$ cat src/rtl/uart_rx_if.sv
// System-side bundle of the UART receiver: frame configuration in,
// received word and its one-cycle status strobes out.
interface uart_rx_if #(parameter int width = 8);
  logic [5:0]       Prescale;
  logic             Parity_EN;
  logic             Parity_type;
  logic [width-1:0] P_DATA;
  logic             Data_valid;
  logic             Parity_Error;
  logic             Stop_Error;

  modport master (
    input  Prescale, Parity_EN, Parity_type,
    output P_DATA, Data_valid, Parity_Error, Stop_Error
  );

  modport slave (
    output Prescale, Parity_EN, Parity_type,
    input  P_DATA, Data_valid, Parity_Error, Stop_Error
  );
endinterface

$ cat src/rtl/uart_rx.sv
// UART receiver: start/data/parity/stop framing, 3-sample majority vote
// per bit around the bit centre, one-cycle valid/error strobes.
module uart_rx #(
  parameter int width = 8
) (
  input  logic      CLK,
  input  logic      Reset,
  input  logic      RX_IN,
  uart_rx_if.master bus
);

  localparam int CW = (width > 1) ? $clog2(width) : 1;
  localparam logic [CW-1:0] LAST_BIT = CW'(width - 1);

  localparam logic [2:0] IDLE   = 3'd0;
  localparam logic [2:0] START  = 3'd1;
  localparam logic [2:0] DATA   = 3'd2;
  localparam logic [2:0] PARITY = 3'd3;
  localparam logic [2:0] STOP   = 3'd4;

  logic             rx_meta;
  logic             rx_s;
  logic [2:0]       state;
  logic [5:0]       presc_q;
  logic             pen_q;
  logic             ptype_q;
  logic [5:0]       edge_cnt;
  logic [CW-1:0]    bit_cnt;
  logic [width-1:0] shift;
  logic             s0;
  logic             s1;
  logic             par_bad;

  logic [5:0] half;
  logic       edge_lo;
  logic       edge_mid;
  logic       edge_dec;
  logic       edge_last;
  logic       maj;
  logic       exp_par;

  // Sample points sit on the three edges around the centre of each bit;
  // the vote uses the live rx_s as its third sample.
  assign half      = {1'b0, presc_q[5:1]};
  assign edge_lo   = (edge_cnt == half - 6'd1);
  assign edge_mid  = (edge_cnt == half);
  assign edge_dec  = (edge_cnt == half + 6'd1);
  assign edge_last = (edge_cnt == presc_q - 6'd1);
  assign maj       = (s0 & s1) | (s0 & rx_s) | (s1 & rx_s);
  assign exp_par   = ptype_q ? ~(^shift) : (^shift);

  always_ff @(posedge CLK or negedge Reset) begin
    if (!Reset) begin
      rx_meta          <= 1'b1;
      rx_s             <= 1'b1;
      state            <= IDLE;
      presc_q          <= '0;
      pen_q            <= 1'b0;
      ptype_q          <= 1'b0;
      edge_cnt         <= '0;
      bit_cnt          <= '0;
      shift            <= '0;
      s0               <= 1'b0;
      s1               <= 1'b0;
      par_bad          <= 1'b0;
      bus.P_DATA       <= '0;
      bus.Data_valid   <= 1'b0;
      bus.Parity_Error <= 1'b0;
      bus.Stop_Error   <= 1'b0;
    end else begin
      rx_meta          <= RX_IN;
      rx_s             <= rx_meta;
      bus.Data_valid   <= 1'b0;
      bus.Parity_Error <= 1'b0;
      bus.Stop_Error   <= 1'b0;

      if (state != IDLE) begin
        edge_cnt <= edge_last ? 6'd0 : edge_cnt + 6'd1;
        if (edge_lo)
          s0 <= rx_s;
        if (edge_mid)
          s1 <= rx_s;
      end

      case (state)
        IDLE: begin
          if (!rx_s) begin
            state    <= START;
            edge_cnt <= '0;
            bit_cnt  <= '0;
            par_bad  <= 1'b0;
            presc_q  <= bus.Prescale;
            pen_q    <= bus.Parity_EN;
            ptype_q  <= bus.Parity_type;
          end
        end

        START: begin
          if (edge_dec && maj) begin
            state    <= IDLE;
            edge_cnt <= '0;
          end else if (edge_last) begin
            state <= DATA;
          end
        end

        DATA: begin
          if (edge_dec)
            shift <= {maj, shift[width-1:1]};
          if (edge_last) begin
            if (bit_cnt == LAST_BIT) begin
              bit_cnt <= '0;
              state   <= pen_q ? PARITY : STOP;
            end else begin
              bit_cnt <= bit_cnt + CW'(1);
            end
          end
        end

        PARITY: begin
          if (edge_dec)
            par_bad <= (maj != exp_par);
          if (edge_last)
            state <= STOP;
        end

        // Leave at the stop-bit decision so a back-to-back start edge is seen.
        STOP: begin
          if (edge_dec) begin
            state            <= IDLE;
            edge_cnt         <= '0;
            bus.Stop_Error   <= ~maj;
            bus.Parity_Error <= par_bad;
            if (maj && !par_bad) begin
              bus.Data_valid <= 1'b1;
              bus.P_DATA     <= shift;
            end
          end
        end

        default: begin
          state    <= IDLE;
          edge_cnt <= '0;
        end
      endcase
    end
  end

endmodule

$ cat src/flat_wrapper.sv
// flat-port wrapper written by rule: the top's interface ports become plain ports
module uart_rx_flat 
#(
  parameter int width = 8
)
  (CLK, Reset, RX_IN, bus_Prescale, bus_Parity_EN, bus_Parity_type, bus_P_DATA, bus_Data_valid, bus_Parity_Error, bus_Stop_Error);
  uart_rx_if #(.width(width)) bus_i ();
  input  logic CLK;
  input  logic Reset;
  input  logic RX_IN;
  input wire logic [$bits(bus_i.Prescale)-1:0] bus_Prescale;
  input wire logic [$bits(bus_i.Parity_EN)-1:0] bus_Parity_EN;
  input wire logic [$bits(bus_i.Parity_type)-1:0] bus_Parity_type;
  output wire logic [$bits(bus_i.P_DATA)-1:0] bus_P_DATA;
  output wire logic [$bits(bus_i.Data_valid)-1:0] bus_Data_valid;
  output wire logic [$bits(bus_i.Parity_Error)-1:0] bus_Parity_Error;
  output wire logic [$bits(bus_i.Stop_Error)-1:0] bus_Stop_Error;
  assign bus_i.Prescale = bus_Prescale;
  assign bus_i.Parity_EN = bus_Parity_EN;
  assign bus_i.Parity_type = bus_Parity_type;
  assign bus_P_DATA = bus_i.P_DATA;
  assign bus_Data_valid = bus_i.Data_valid;
  assign bus_Parity_Error = bus_i.Parity_Error;
  assign bus_Stop_Error = bus_i.Stop_Error;
  uart_rx #(.width(width)) u_core (.CLK(CLK), .Reset(Reset), .RX_IN(RX_IN), .bus(bus_i));
endmodule
$ cat config.mk
export PLATFORM = ihp-sg13g2
export DESIGN_NAME = uart_rx_flat
export DESIGN_NICKNAME = d
export VERILOG_FILES = /design/src/rtl/uart_rx_if.sv /design/src/rtl/uart_rx.sv /design/src/flat_wrapper.sv
export SDC_FILE = /design/constraint.sdc
export NUM_CORES = 1
export LEC_CHECK = 0
export ABC_AREA = 0
export BUFFER_PORTS_ARGS = -buffer_cell sg13g2_buf_2
export CORE_AREA = 35 35 141 144
export DETAILED_ROUTE_END_ITERATION = 6
export DIE_AREA = 0 0 176 179
export PLACE_DENSITY = 0.69
export REMOVE_ABC_BUFFERS = 1
export SLEW_MARGIN = 10
export SYNTH_ARGS = -nofsm -noshare
export SYNTH_HDL_FRONTEND = slang
export SYNTH_SLANG_ARGS = --single-unit
$ cat constraint.sdc
create_clock -name CLK -period 3.27 [get_ports CLK]
set_clock_uncertainty 0.15 [all_clocks]
set_input_delay 0 -clock CLK [delete_from_list [all_inputs] [get_ports CLK]]
set_output_delay 0 -clock CLK [all_outputs]
set_load 0.02 [all_outputs]
[After elaboration in Yosys (flattened, before gate mapping)]
Cells that the tools add are included.
Widths: inputs -> output; s select.
Word-level totals
  register bits: 44
  output and inout port bits: 11
  logic and storage cells: 93
  bits of input ports: 11
Cells by class
  add/subtract/negate cells: 5
  reduce and logical (&&, ||, !) cells: 17
  bitwise gates (word level): 8
  multiplexer cells: 30
  equal/unequal tests: 17
Operator list (count)
  $mux 3: 11
  $mux 6: 5
  $pmux 6 s4: 1
  $eq 6x6->1: 3
  $pmux 3 s5: 1
  $mux 1: 10
  $ne 2x1->1 const B: 5
  $reduce_and 3->1: 3
  $reduce_and 2->1: 4
  $reduce_xor 8->1: 1
  $add 5x1->6 const B: 1
  $add 6x1->6 const B: 1
  $eq 3x2->1 const B: 2
  $eq 3x3->1 const B: 2
  $eq 6x5->1: 1
  $pmux 3 s2: 1
  $reduce_and 6->1: 1
  $sub 5x1->6 const B: 1
  $sub 6x1->6 const B: 1
  $reduce_bool 2->1: 2
  $add 3x1->3 const B: 1
  $and 1x1->1: 3
  $eq 3x1->1 const B: 1
  $logic_not 3->1: 1
  other kinds (10): 14

[Longest topological paths before layout]
Gate-level depths: netlist of the first run.
  depth after elaboration: 7
  gate-level depth with buffers: 9
  depth with buffers taken out: 7

[Least setup slack after synthesis of the first run]
OpenSTA, ideal clock, no wires.
  path type: register to register
  start: register u_core.presc_q[2]
  end: register u_core.state[1]
  path buffers: 1
  library setup time: 122 ps
  arrival time: 1439 ps
  stages on the path, launching flop included: 9
  path slack: 1559 ps
  required time: 2998 ps
  cells stage by stage: dfrbpq_1 > buf_16 > nor4_2 > xnor2_1 > nand3_1 > a221oi_1 > nand4_1 > a221oi_1 > mux2_1
On the way
  cells in the longest elaborated chain, start to end: 5
  elaborated cells on any way between the ends: 12
  classes of those cells: add/sub: 2; eq/ne: 6; mux: 2; reduce/logical: 2
RTL lines
  from (decl): line uart_rx.sv:24  | logic [5:0] presc_q;
  from (signal assigned): line uart_rx.sv:92  | presc_q <= bus.Prescale;
  $add 5x1->6: line uart_rx.sv:47  | assign edge_dec = (edge_cnt == half + 6'd1);
  $eq 6x6->1: line uart_rx.sv:47
  $logic_and 1x1->1: line uart_rx.sv:99  | if (edge_dec && maj) begin
  $ne 3x1->1 (no source line) / $mux 3 (equally long branches)
  $reduce_and 6->1 (no source line) / $pmux 3 s5 (equally long branches)
  to (signal assigned): line uart_rx.sv:113  | state <= pen_q ? PARITY : STOP;
  to (decl): line uart_rx.sv:23  | logic [2:0] state;
Several ways; a longest one is shown, not always the timed one.
A chain may end at the register's enable or synchronous reset.

[Worst setup path in the final report of the first run]
Same ends and word-level chain as after synthesis.

==> results.sh, run 1 <==
export IMPL_yosys_cell_types_count=32
export IMPL_wl_per_cell_um=25.9
export IMPL_num_tap_cells=0
export IMPL_period_share=0.674
export IMPL_start_kind="flop"
export IMPL_grt_pass1_vias=1890
export IMPL_drt_wl_total_mm=7.53
export IMPL_viasPerCell=6.54
export IMPL_crit_fanout=8
export IMPL_drt_first_pass_iters=4
export IMPL_final_util=0.435
export IMPL_worstMarginPinSlew_ps=503
export IMPL_crit_arrival_ps=2170
export IMPL_slew_violations=0
export IMPL_grt_ovfl_total=0
export IMPL_hold_start="u_core.rx_meta"
export IMPL_finalSetupViolCount=0
export IMPL_cts_buffer_depth=2
export IMPL_num_vias=1904
export IMPL_end_kind="flop"
export IMPL_core_area_sq_um=11200
export IMPL_p_sw_w=0.000505
export IMPL_synth_warnings=1
export IMPL_port_buffers=21
export IMPL_whs_path_depth=0
export IMPL_layout_common_cells="dfrbpq_1, mux2_1, buf_2"
export IMPL_floorplan_initialDensity=0.394
export IMPL_worst_slack_ps=1070
export IMPL_critPathKind="flop to flop"
export IMPL_min_to="u_core.rx_s"
export IMPL_seqPwrFrac=0.560
export IMPL_pre_cts_slack_ps=1050
export IMPL_hold_path_class="flop to flop"
export IMPL_crit_required_ps=3230
export IMPL_synthToLayoutAreaGrowth_pct=10.5
export IMPL_fin_crit_ps=2200
export IMPL_syn_area_sq_um=4410
export IMPL_clkLatencyLatePin_ps=230
export IMPL_ys_ff_latch=44
export IMPL_clock_sinks=44
export IMPL_ant_nets=0
export IMPL_p_per_area_nw_per_um2=362
export IMPL_synth_seq_area_share=0.489
export IMPL_drt_iter0_markers=56
export IMPL_ir_worst_vdd_mv=2.48
export IMPL_rows=28
export IMPL_max_slew_margin=0.799
export IMPL_setup_tns_ps=0
export IMPL_crit_chain="buf_1, nor4_2, xnor2_1, nand3_1, a221oi_1, buf_1, nor3_1, a221oi_1, mux2_1"
export IMPL_switching_share=0.286
export IMPL_path_clk_slew_ps=50
export IMPL_io_pins=22
export IMPL_reg2reg_to="u_core.state[1]"
export IMPL_nNetsFinal=300
export IMPL_drv_cap=0
export IMPL_fanout_violations=0
export IMPL_dieArea_sq_um=31500
export IMPL_status="completed"
export IMPL_grtUsageTotal=0.0327
export IMPL_rsz0062_at_grt="false"
export IMPL_slowest_stage="a221oi_1"
export IMPL_root_buffer="buf_4"
export IMPL_place_gp_congestion=0.465
export IMPL_cts_tree="built"
export IMPL_antenna_found_initial=0
export IMPL_p_leak_nw=415
export IMPL_post_dp_hpwl_mm=5.72
export IMPL_grt_max_degree=9
export IMPL_slowest_delay_ps=450
export IMPL_drive_gt1_frac=0.120
export IMPL_hold_ws_ps=42.0
export IMPL_htree_levels=3
export IMPL_die_y_um=179
export IMPL_drc_errors=0
export IMPL_pwr_share_clk=0.128
export IMPL_post_synth_cell_area_avg_sq_um=18.3
export IMPL_antenna_cells=0
export IMPL_syn_inst=241
export IMPL_rrSetupSlack_ps=1070
export IMPL_hold_viol=0
export IMPL_reg2regPathDepth=9
export IMPL_crit_reg2reg_launch="u_core.presc_q[2]"
export IMPL_p_int_w=0.00126
export IMPL_final_common_cell="dfrbpq_1"
export IMPL_cp_top_family="compound AO/OA/AOI/OAI gates"
export IMPL_cts_buffers=9
export IMPL_crit_buf_inv=2
export IMPL_pwr_share_comb=0.312
export IMPL_grt_pass1_wl_mm=11.9
export IMPL_die_w_um=176
export IMPL_post_cts_setup_buffer_count=0
export IMPL_timing_fmax_mhz=454
-- Yosys cell counts --
library cell,instances,area share
nand2_1,8,0.013
buf_2,3,0.0062
and2_1,2,0.0041
a221oi_1,3,0.0099
buf_16,1,0.010
nand4_1,8,0.020
xnor2_1,16,0.053
o21ai_1,16,0.033
xor2_1,7,0.023
mux2_1,26,0.11
buf_1,2,0.0033
nor4_2,1,0.0049
and3_1,1,0.0029
buf_8,1,0.0054
a21o_1,5,0.014
dfrbpq_1,44,0.49
nand3_1,11,0.023
mux2_2,2,0.0091
nor2_1,20,0.033
inv_1,14,0.017
or3_1,2,0.0058
a21oi_1,15,0.031
nor2b_1,6,0.012
nand2b_1,3,0.0062
a21oi_2,1,0.0033
or4_2,1,0.0037
nor3_1,8,0.016
nand3b_1,3,0.0086
nor4_1,3,0.0074
buf_4,4,0.013
and4_1,1,0.0033
a22oi_1,3,0.0074
-- cell type report --
class                           instances  area [sq um]
Inverter                               14          76.2
Timing Repair Buffer                   48           477
Fill cell                             682          6310
Clock buffer                            9           131
Clock inverter                          4          21.8
Sequential cell                        44          2160
Multi-Input combinational cell        172          2000
-- sequential cells by signal, indices dropped and copies added (netlist names), 3 cells and up --
register	cells
u_core.bus.P_DATA	8
u_core.shift	8
u_core.edge_cnt	6
u_core.presc_q	6
u_core.bit_cnt	3
u_core.state	3
-- power by group through the flow --
stage	combinational (W)	sequential, W	clock (W)
after global routing	0.000605	0.00100	0.000252
final	0.000550	0.000987	0.000225
after CTS	0.000548	0.000986	0.000231
after detailed placement	0.000536	0.000995	0
after floorplan	0.000401	0.000995	0
after global placement	0.000528	0.000993	0
-- metrics by stage --
stage	total power [W]	instances	instance area, sq um
2_1_floorplan	0.00140	230	4240
3_3_place_gp	0.00152	268	4550
3_5_place_dp	0.00153	268	4550
4_1_cts	0.00177	291	4870
5_1_grt	0.00186	291	4870
6_report	0.00176	291	4870
-- layer usage --
metal   global-route usage  share of wire  up-vias  wire length [um]
Metal1                   -              -      978                 -
Metal2              0.0859           0.56      887              4250
Metal3              0.0490           0.41       36              3060
Metal4                   0          0.027        3               202
Metal5                   0         0.0025        -                19
-- timing repair --
action | CTS | global route
resized for setup | 0 | 0
hold endpoints to repair | 13 | 0
hold buffers | 10 | 0
-- kinds of logic after synthesis --
| group | synth area share |
|---|---|
| xor gates and xnor gates | 0.0758 |
| and+or+nand+nor | 0.164 |
| buffers and inverters | 0.0556 |
| muxes | 0.116 |
| AOI/OAI and AO/OA | 0.0988 |
| DFF | 0.489 |
-- how the worst max path moves through the flow --
stage                           start         endpoint  slack (ps)  depth (start not counted)
CTS                 u_core.presc_q[2]  u_core.state[1]        1040                          9
global route        u_core.presc_q[2]  u_core.state[1]         910                          9
finish              u_core.presc_q[2]  u_core.state[1]        1070                          9
detailed placement  u_core.presc_q[2]  u_core.state[1]        1050                          9
floorplan           u_core.presc_q[3]  u_core.state[1]        1210                          7
global placement    u_core.presc_q[2]  u_core.state[1]        1110                          9
-- worst reg2reg max path: stages, from the launching register on --
cell and delay (ps):
dfrbpq_1 200, buf_1 150, nor4_2 190, xnor2_1 130
nand3_1 110, a221oi_1 450, buf_1 240, nor3_1 70
a221oi_1 200, mux2_1 200
Note: power is estimated with default switching activity, not from simulation.
==> run 2: changes to the inputs <==
Settings changed: PLACE_DENSITY 0.69 to 0.71.
Clock period 3.27 ns to 1.94 ns, I/O delays scaled along.
==> run 2 against run 1 <==
Die area unchanged; via count increased by 0.37%; power increased by 70%; sequential share of layout area decreased by 0.95 points; routed wire length increased by 0.54%; sequential cell count unchanged; core utilization increased by 0.96 points; critical path type unchanged; critical endpoint unchanged.
==> results.sh, run 2 (same netlist as run 1, synthesis figures left out) <==
export IMPL_die_w_um=176
export IMPL_core_area_sq_um=11200
export IMPL_viasPerCell=6.33
export IMPL_drt_wl_total_mm=7.57
export IMPL_path_clk_slew_ps=40
export IMPL_finalSetupViolCount=0
export IMPL_crit_buf_inv=0
export IMPL_reg2reg_to="u_core.state[1]"
export IMPL_wl_metal2_mm=4.38
export IMPL_wl_metal3_mm=3.04
export IMPL_nNetsFinal=311
export IMPL_synthToLayoutAreaGrowth_pct=12.9
export IMPL_crit_required_ps=1900
export IMPL_fin_crit_ps=1810
export IMPL_die_y_um=179
export IMPL_layout_common_cells="dfrbpq_1, mux2_1, buf_1"
export IMPL_end_kind="flop"
export IMPL_rrSetupSlack_ps=130
export IMPL_antenna_found_initial=0
export IMPL_grt_ovfl_total=0
export IMPL_drv_cap=0
export IMPL_cts_buffer_depth=2
export IMPL_drt_first_pass_iters=4
export IMPL_reg_largest_list="u_core.bus.P_DATA (8), u_core.shift (8)"
export IMPL_num_vias=1911
export IMPL_rows=28
export IMPL_slew_violations=0
export IMPL_route_metal4_wl_um=155
export IMPL_cp_startpoint="u_core.presc_q[1]"
export IMPL_clock_sinks=44
export IMPL_crit_fanout=5
export IMPL_htree_levels=3
export IMPL_antenna_cells=0
export IMPL_status="completed"
export IMPL_reg2regPathDepth=7
export IMPL_period_share=0.932
export IMPL_hold_path_class="flop to flop"
export IMPL_p_leak_nw=414
export IMPL_power_total_w=0.00300
export IMPL_grt_pass1_wl_mm=11.9
export IMPL_crit_arrival_ps=1770
export IMPL_crit_chain="nor4_2, xnor2_1, nand3_1, a221oi_1, nand4_1, a221oi_1, mux2_1"
export IMPL_dieArea_sq_um=31500
export IMPL_worstMarginPinSlew_ps=300
export IMPL_multiInputGateArea_sq_um=2010
export IMPL_critPathCapture="u_core.state[1]"
export IMPL_cts_tree="built"
export IMPL_timing_fmax_mhz=553
export IMPL_start_kind="flop"
export IMPL_critPathKind="flop to flop"
export IMPL_fanout_violations=0
export IMPL_final_common_cell="dfrbpq_1"
export IMPL_floorplan_initialDensity=0.394
export IMPL_cp_top_family="compound AO/OA/AOI/OAI gates"
export IMPL_drt_iter0_markers=97
export IMPL_whs_path_depth=0
export IMPL_clkLatencyLatePin_ps=230
export IMPL_cp_depth=7
export IMPL_fillers=665
export IMPL_ant_nets=0
export IMPL_path_common_cell="a221oi_1"
export IMPL_max_slew_margin=0.880
export IMPL_wl_per_cell_um=25.1
export IMPL_place_gp_congestion=0.462
export IMPL_drive_gt1_frac=0.132
export IMPL_p_per_area_nw_per_um2=604
export IMPL_port_buffers=21
export IMPL_drc_errors=0
export IMPL_ir_worst_vdd_mv=4.41
export IMPL_hold_viol=0
export IMPL_grtUsageTotal=0.0330
export IMPL_root_buffer="buf_4"
export IMPL_crit_reg2reg_launch="u_core.presc_q[1]"
export IMPL_slowest_delay_ps=270
export IMPL_regArea_sq_um=2160
export IMPL_num_tap_cells=0
export IMPL_io_pins=22
export IMPL_grt_pass1_vias=1950
export IMPL_slowest_stage="a221oi_1"
export IMPL_setup_tns_ps=0
export IMPL_cts_buffers=9
export IMPL_grt_max_degree=9
export IMPL_post_dp_hpwl_mm=5.67
## run 2: metal layers
metal   GRT usage  share of wire  up-vias
Metal1          -              -      999
Metal2     0.0864           0.58      868
Metal3     0.0497           0.40       44
Metal4          0          0.020        0
Metal5          0              0        -
## run 2: what timing repair did
action,4_1_cts,5_1_grt
setup endpoints to repair,0,22
setup buffers,0,0
hold endpoints to repair,15,0
gates resized for setup,0,6
hold buffers,10,0
## run 2: worst register-to-register path: stages (launching register included)
cell	delay (ps)
dfrbpq_1	220
nor4_2	180
xnor2_1	120
nand3_1	100
a221oi_1	270
nand4_1	190
a221oi_1	260
mux2_1	210
## run 2: final cells by class
cell class	count	share of cell area
clock buffer	9	0.0263
clock inverter	4	0.00438
inverter	14	0.0153
multi-input combinational	172	0.404
sequential	44	0.433
timing repair buffer	59	0.117
## run 2: how the worst min path moves through the flow
stage | endpoint | startpoint | slack [ps]
finish | u_core.rx_s | u_core.rx_meta | 50
global route | u_core.rx_s | u_core.rx_meta | 50
CTS | u_core.rx_s | u_core.rx_meta | 50
detailed placement | u_core.rx_meta | RX_IN | -40
floorplan | u_core.rx_meta | RX_IN | -100
global placement | u_core.rx_meta | RX_IN | -40
## run 2: stage by stage
stage                util  setup WS (ps)  instances  area [sq um]  hold WS [ps]
finish              0.445            131        302          4970          48.3
global route        0.445          -5.79        302          4970          51.8
CTS                 0.443           35.3        302          4950          49.9
detailed placement  0.415           53.9        279          4640         -37.6
global placement    0.415           41.0        279          4640         -41.4
floorplan               -           -121        230          4240         -99.2
## run 2: power by group
group          total, W  switching [W]  internal, W
sequential      0.00165       0.000148      0.00150
clock          0.000374       0.000197     0.000177
combinational  0.000977       0.000507     0.000470
total           0.00300       0.000853      0.00215
==> run 3: changes to the inputs <==
Settings changed: ABC_AREA 0 to 1, CORE_AREA 35 35 141 144 to 35 35 139 142, DIE_AREA 0 0 176 179 to 0 0 174 177.
==> run 3 against run 2 <==
Power shrank 3.6%; non-clock buffer count fell by 18; sequential cell count unchanged; clock power increased by 4%; largest cell class unchanged; largest power group unchanged; highest routed layer unchanged.
==> results.sh, run 3 <==
export IMPL_htree_levels=3
export IMPL_crit_fanout=8
export IMPL_fanout_violations=0
export IMPL_yosysTopAreaCellShare=0.512
export IMPL_setup_tns_ps=0
export IMPL_rows=27
export IMPL_slew_violations=0
export IMPL_antenna_cells=0
export IMPL_ys_ff_latch=44
export IMPL_drc_errors=0
export IMPL_yosysMostFrequentCell="nand2_1"
export IMPL_post_synth_cell_area_avg_sq_um=15.3
export IMPL_nNetsFinal=334
export IMPL_place_gp_congestion=0.483
export IMPL_end_kind="flop"
export IMPL_num_tap_cells=0
export IMPL_reg2reg_to="u_core.shift[1]"
export IMPL_num_vias=1788
export IMPL_fin_crit_ps=1670
export IMPL_rsz0062_at_grt="false"
export IMPL_clkLatencyLatePin_ps=230
export IMPL_drive_gt1_frac=0.135
export IMPL_synth_warnings=1
export IMPL_post_cts_setup_buffer_count=0
export IMPL_rrSetupSlack_ps=270
export IMPL_io_pins=22
export IMPL_start_kind="flop"
export IMPL_placed_area_sq_um=4450
export IMPL_wl_per_cell_um=21.6
export IMPL_grt_ovfl_total=0
export IMPL_grt_max_degree=9
export IMPL_drv_cap=0
export IMPL_path_clk_slew_ps=50
export IMPL_crit_arrival_ps=1620
export IMPL_final_common_cell="nand2_1"
export IMPL_post_dp_hpwl_mm=5.41
export IMPL_die_y_um=177
export IMPL_antenna_found_initial=0
export IMPL_synth_top_area_cell="dfrbpq_1"
export IMPL_syn_inst=275
export IMPL_clock_sinks=44
export IMPL_yosys_cell_types_count=25
export IMPL_cts_tree="built"
export IMPL_dieArea_sq_um=30800
export IMPL_post_route_cell_area_sq_um=4750
export IMPL_hold_viol=0
export IMPL_reg_largest_list="u_core.bus.P_DATA (8), u_core.shift (8)"
export IMPL_worstMarginPinSlew_ps=356
export IMPL_synth_area_leaders="dfrbpq_1, nand2_1, xnor2_1"
export IMPL_timing_fmax_mhz=598
export IMPL_max_slew_margin=0.858
export IMPL_finalSetupViolCount=0
export IMPL_drt_iter0_markers=79
export IMPL_crit_required_ps=1890
export IMPL_fillers=634
export IMPL_drt_first_pass_iters=4
export IMPL_root_buffer="buf_4"
export IMPL_p_leak_nw=387
export IMPL_cts_buffer_depth=2
export IMPL_syn_area_sq_um=4210
export IMPL_grtUsageTotal=0.0318
export IMPL_period_share=0.862
export IMPL_status="completed"
export IMPL_yosys_top_cells_count="nand2_1, dfrbpq_1, inv_1"
export IMPL_core_area_sq_um=10600
export IMPL_viasPerCell=5.50
export IMPL_synthFlopType="dfrbpq_1"
export IMPL_reg2regPathDepth=7
export IMPL_cts_buffers=9
export IMPL_die_w_um=174
export IMPL_multiInputGateArea_sq_um=1820
export IMPL_port_buffers=21
export IMPL_synthToLayoutAreaGrowth_pct=12.7
export IMPL_floorplan_initialDensity=0.398
export IMPL_critPathKind="flop to flop"
export IMPL_regArea_sq_um=2160
export IMPL_crit_reg2reg_launch="u_core.presc_q[1]"
export IMPL_grt_pass1_vias=1867
export IMPL_hold_path_class="primary input to async pin"
export IMPL_p_per_area_nw_per_um2=610
export IMPL_synth_seq_area_share=0.512
export IMPL_ir_worst_vdd_mv=5.00
export IMPL_layout_common_cells="nand2_1, dfrbpq_1, inv_1"
export IMPL_grt_pass1_wl_mm=11.3
export IMPL_ant_nets=0
export IMPL_drt_wl_total_mm=7.02
==> run 3: cell types whose count changed in the layout (fill, tap and decap cells not counted), moves of 4 or more <==
cell	previous run	this run
buf_1	24	10
nand2_2	0	4
nor2_1	19	24
nand4_1	8	3
nand2_1	8	52
a21o_1	5	0
inv_1	18	38
nand3_1	11	15
o21ai_1	16	28
nor3_1	8	3
mux2_1	26	3
==> run 3: cell type report <==
class	count	area share
clock buffer	9	0.0275
sequential	44	0.454
clock inverter	4	0.00459
multi-input combinational	192	0.384
inverter	35	0.0413
timing repair buffer	41	0.0883
==> run 3: cells by family after synthesis <==
logic type | Yosys count | synth area share
XOR/XNOR | 26 | 0.0896
AO/OA/AOI/OAI | 47 | 0.102
AND/OR/NAND/NOR | 115 | 0.224
multiplexers | 4 | 0.0177
flip-flops | 44 | 0.512
buffers and inverters | 39 | 0.0556
==> run 3: worst max-delay path by stage <==
stage / startpoint / endpoint / slack [ps] / depth (start not counted)
floorplan: u_core.presc_q[1] / u_core.shift[7] / 450 / 6
global placement: u_core.presc_q[1] / u_core.edge_cnt[0] / 350 / 10
detailed placement: u_core.presc_q[1] / u_core.shift[1] / 290 / 7
CTS: u_core.presc_q[1] / u_core.shift[1] / 260 / 7
global route: u_core.presc_q[1] / u_core.shift[1] / 60 / 7
finish: u_core.presc_q[1] / u_core.shift[1] / 270 / 7
==> run 3: what timing repair did <==
item	CTS	global route
resized for setup	0	0
endpoints found under the hold margin	9	0
hold buffers	9	0
==> run 3: report_power, final <==
group	switching (W)	internal (W)
combinational	0.000541	0.000363
clock	0.000213	0.000177
sequential	0.000121	0.00148
==> run 3: critical path: stages (launching register included) <==
cell and delay (ps):
dfrbpq_1 270, xnor2_1 200, xnor2_1 150, nand2_1 90
nor2_2 100, nand3_1 270, buf_1 200, o21ai_1 110
==> run 3: metrics by stage <==
step	utilization	setup slack (ps)	cells	hold WS, ps	total power, W
2_1_floorplan	-	452	271	-99.2	0.00229
3_3_place_gp	0.420	346	303	-40.0	0.00248
3_5_place_dp	0.420	286	303	-41.2	0.00250
4_1_cts	0.449	261	325	16.0	0.00291
5_1_grt	0.449	62.3	325	25.4	0.00306
6_report	0.449	267	325	23.0	0.00289
==> run 3: metal layers <==
layer / track usage / routed length (um) / up-vias
Metal1: - / - / 1015
Metal2: 0.0791 / 3800 / 757
Metal3: 0.0512 / 3180 / 16
Metal4: 0 / 43 / 0
Metal5: 0 / 0 / -
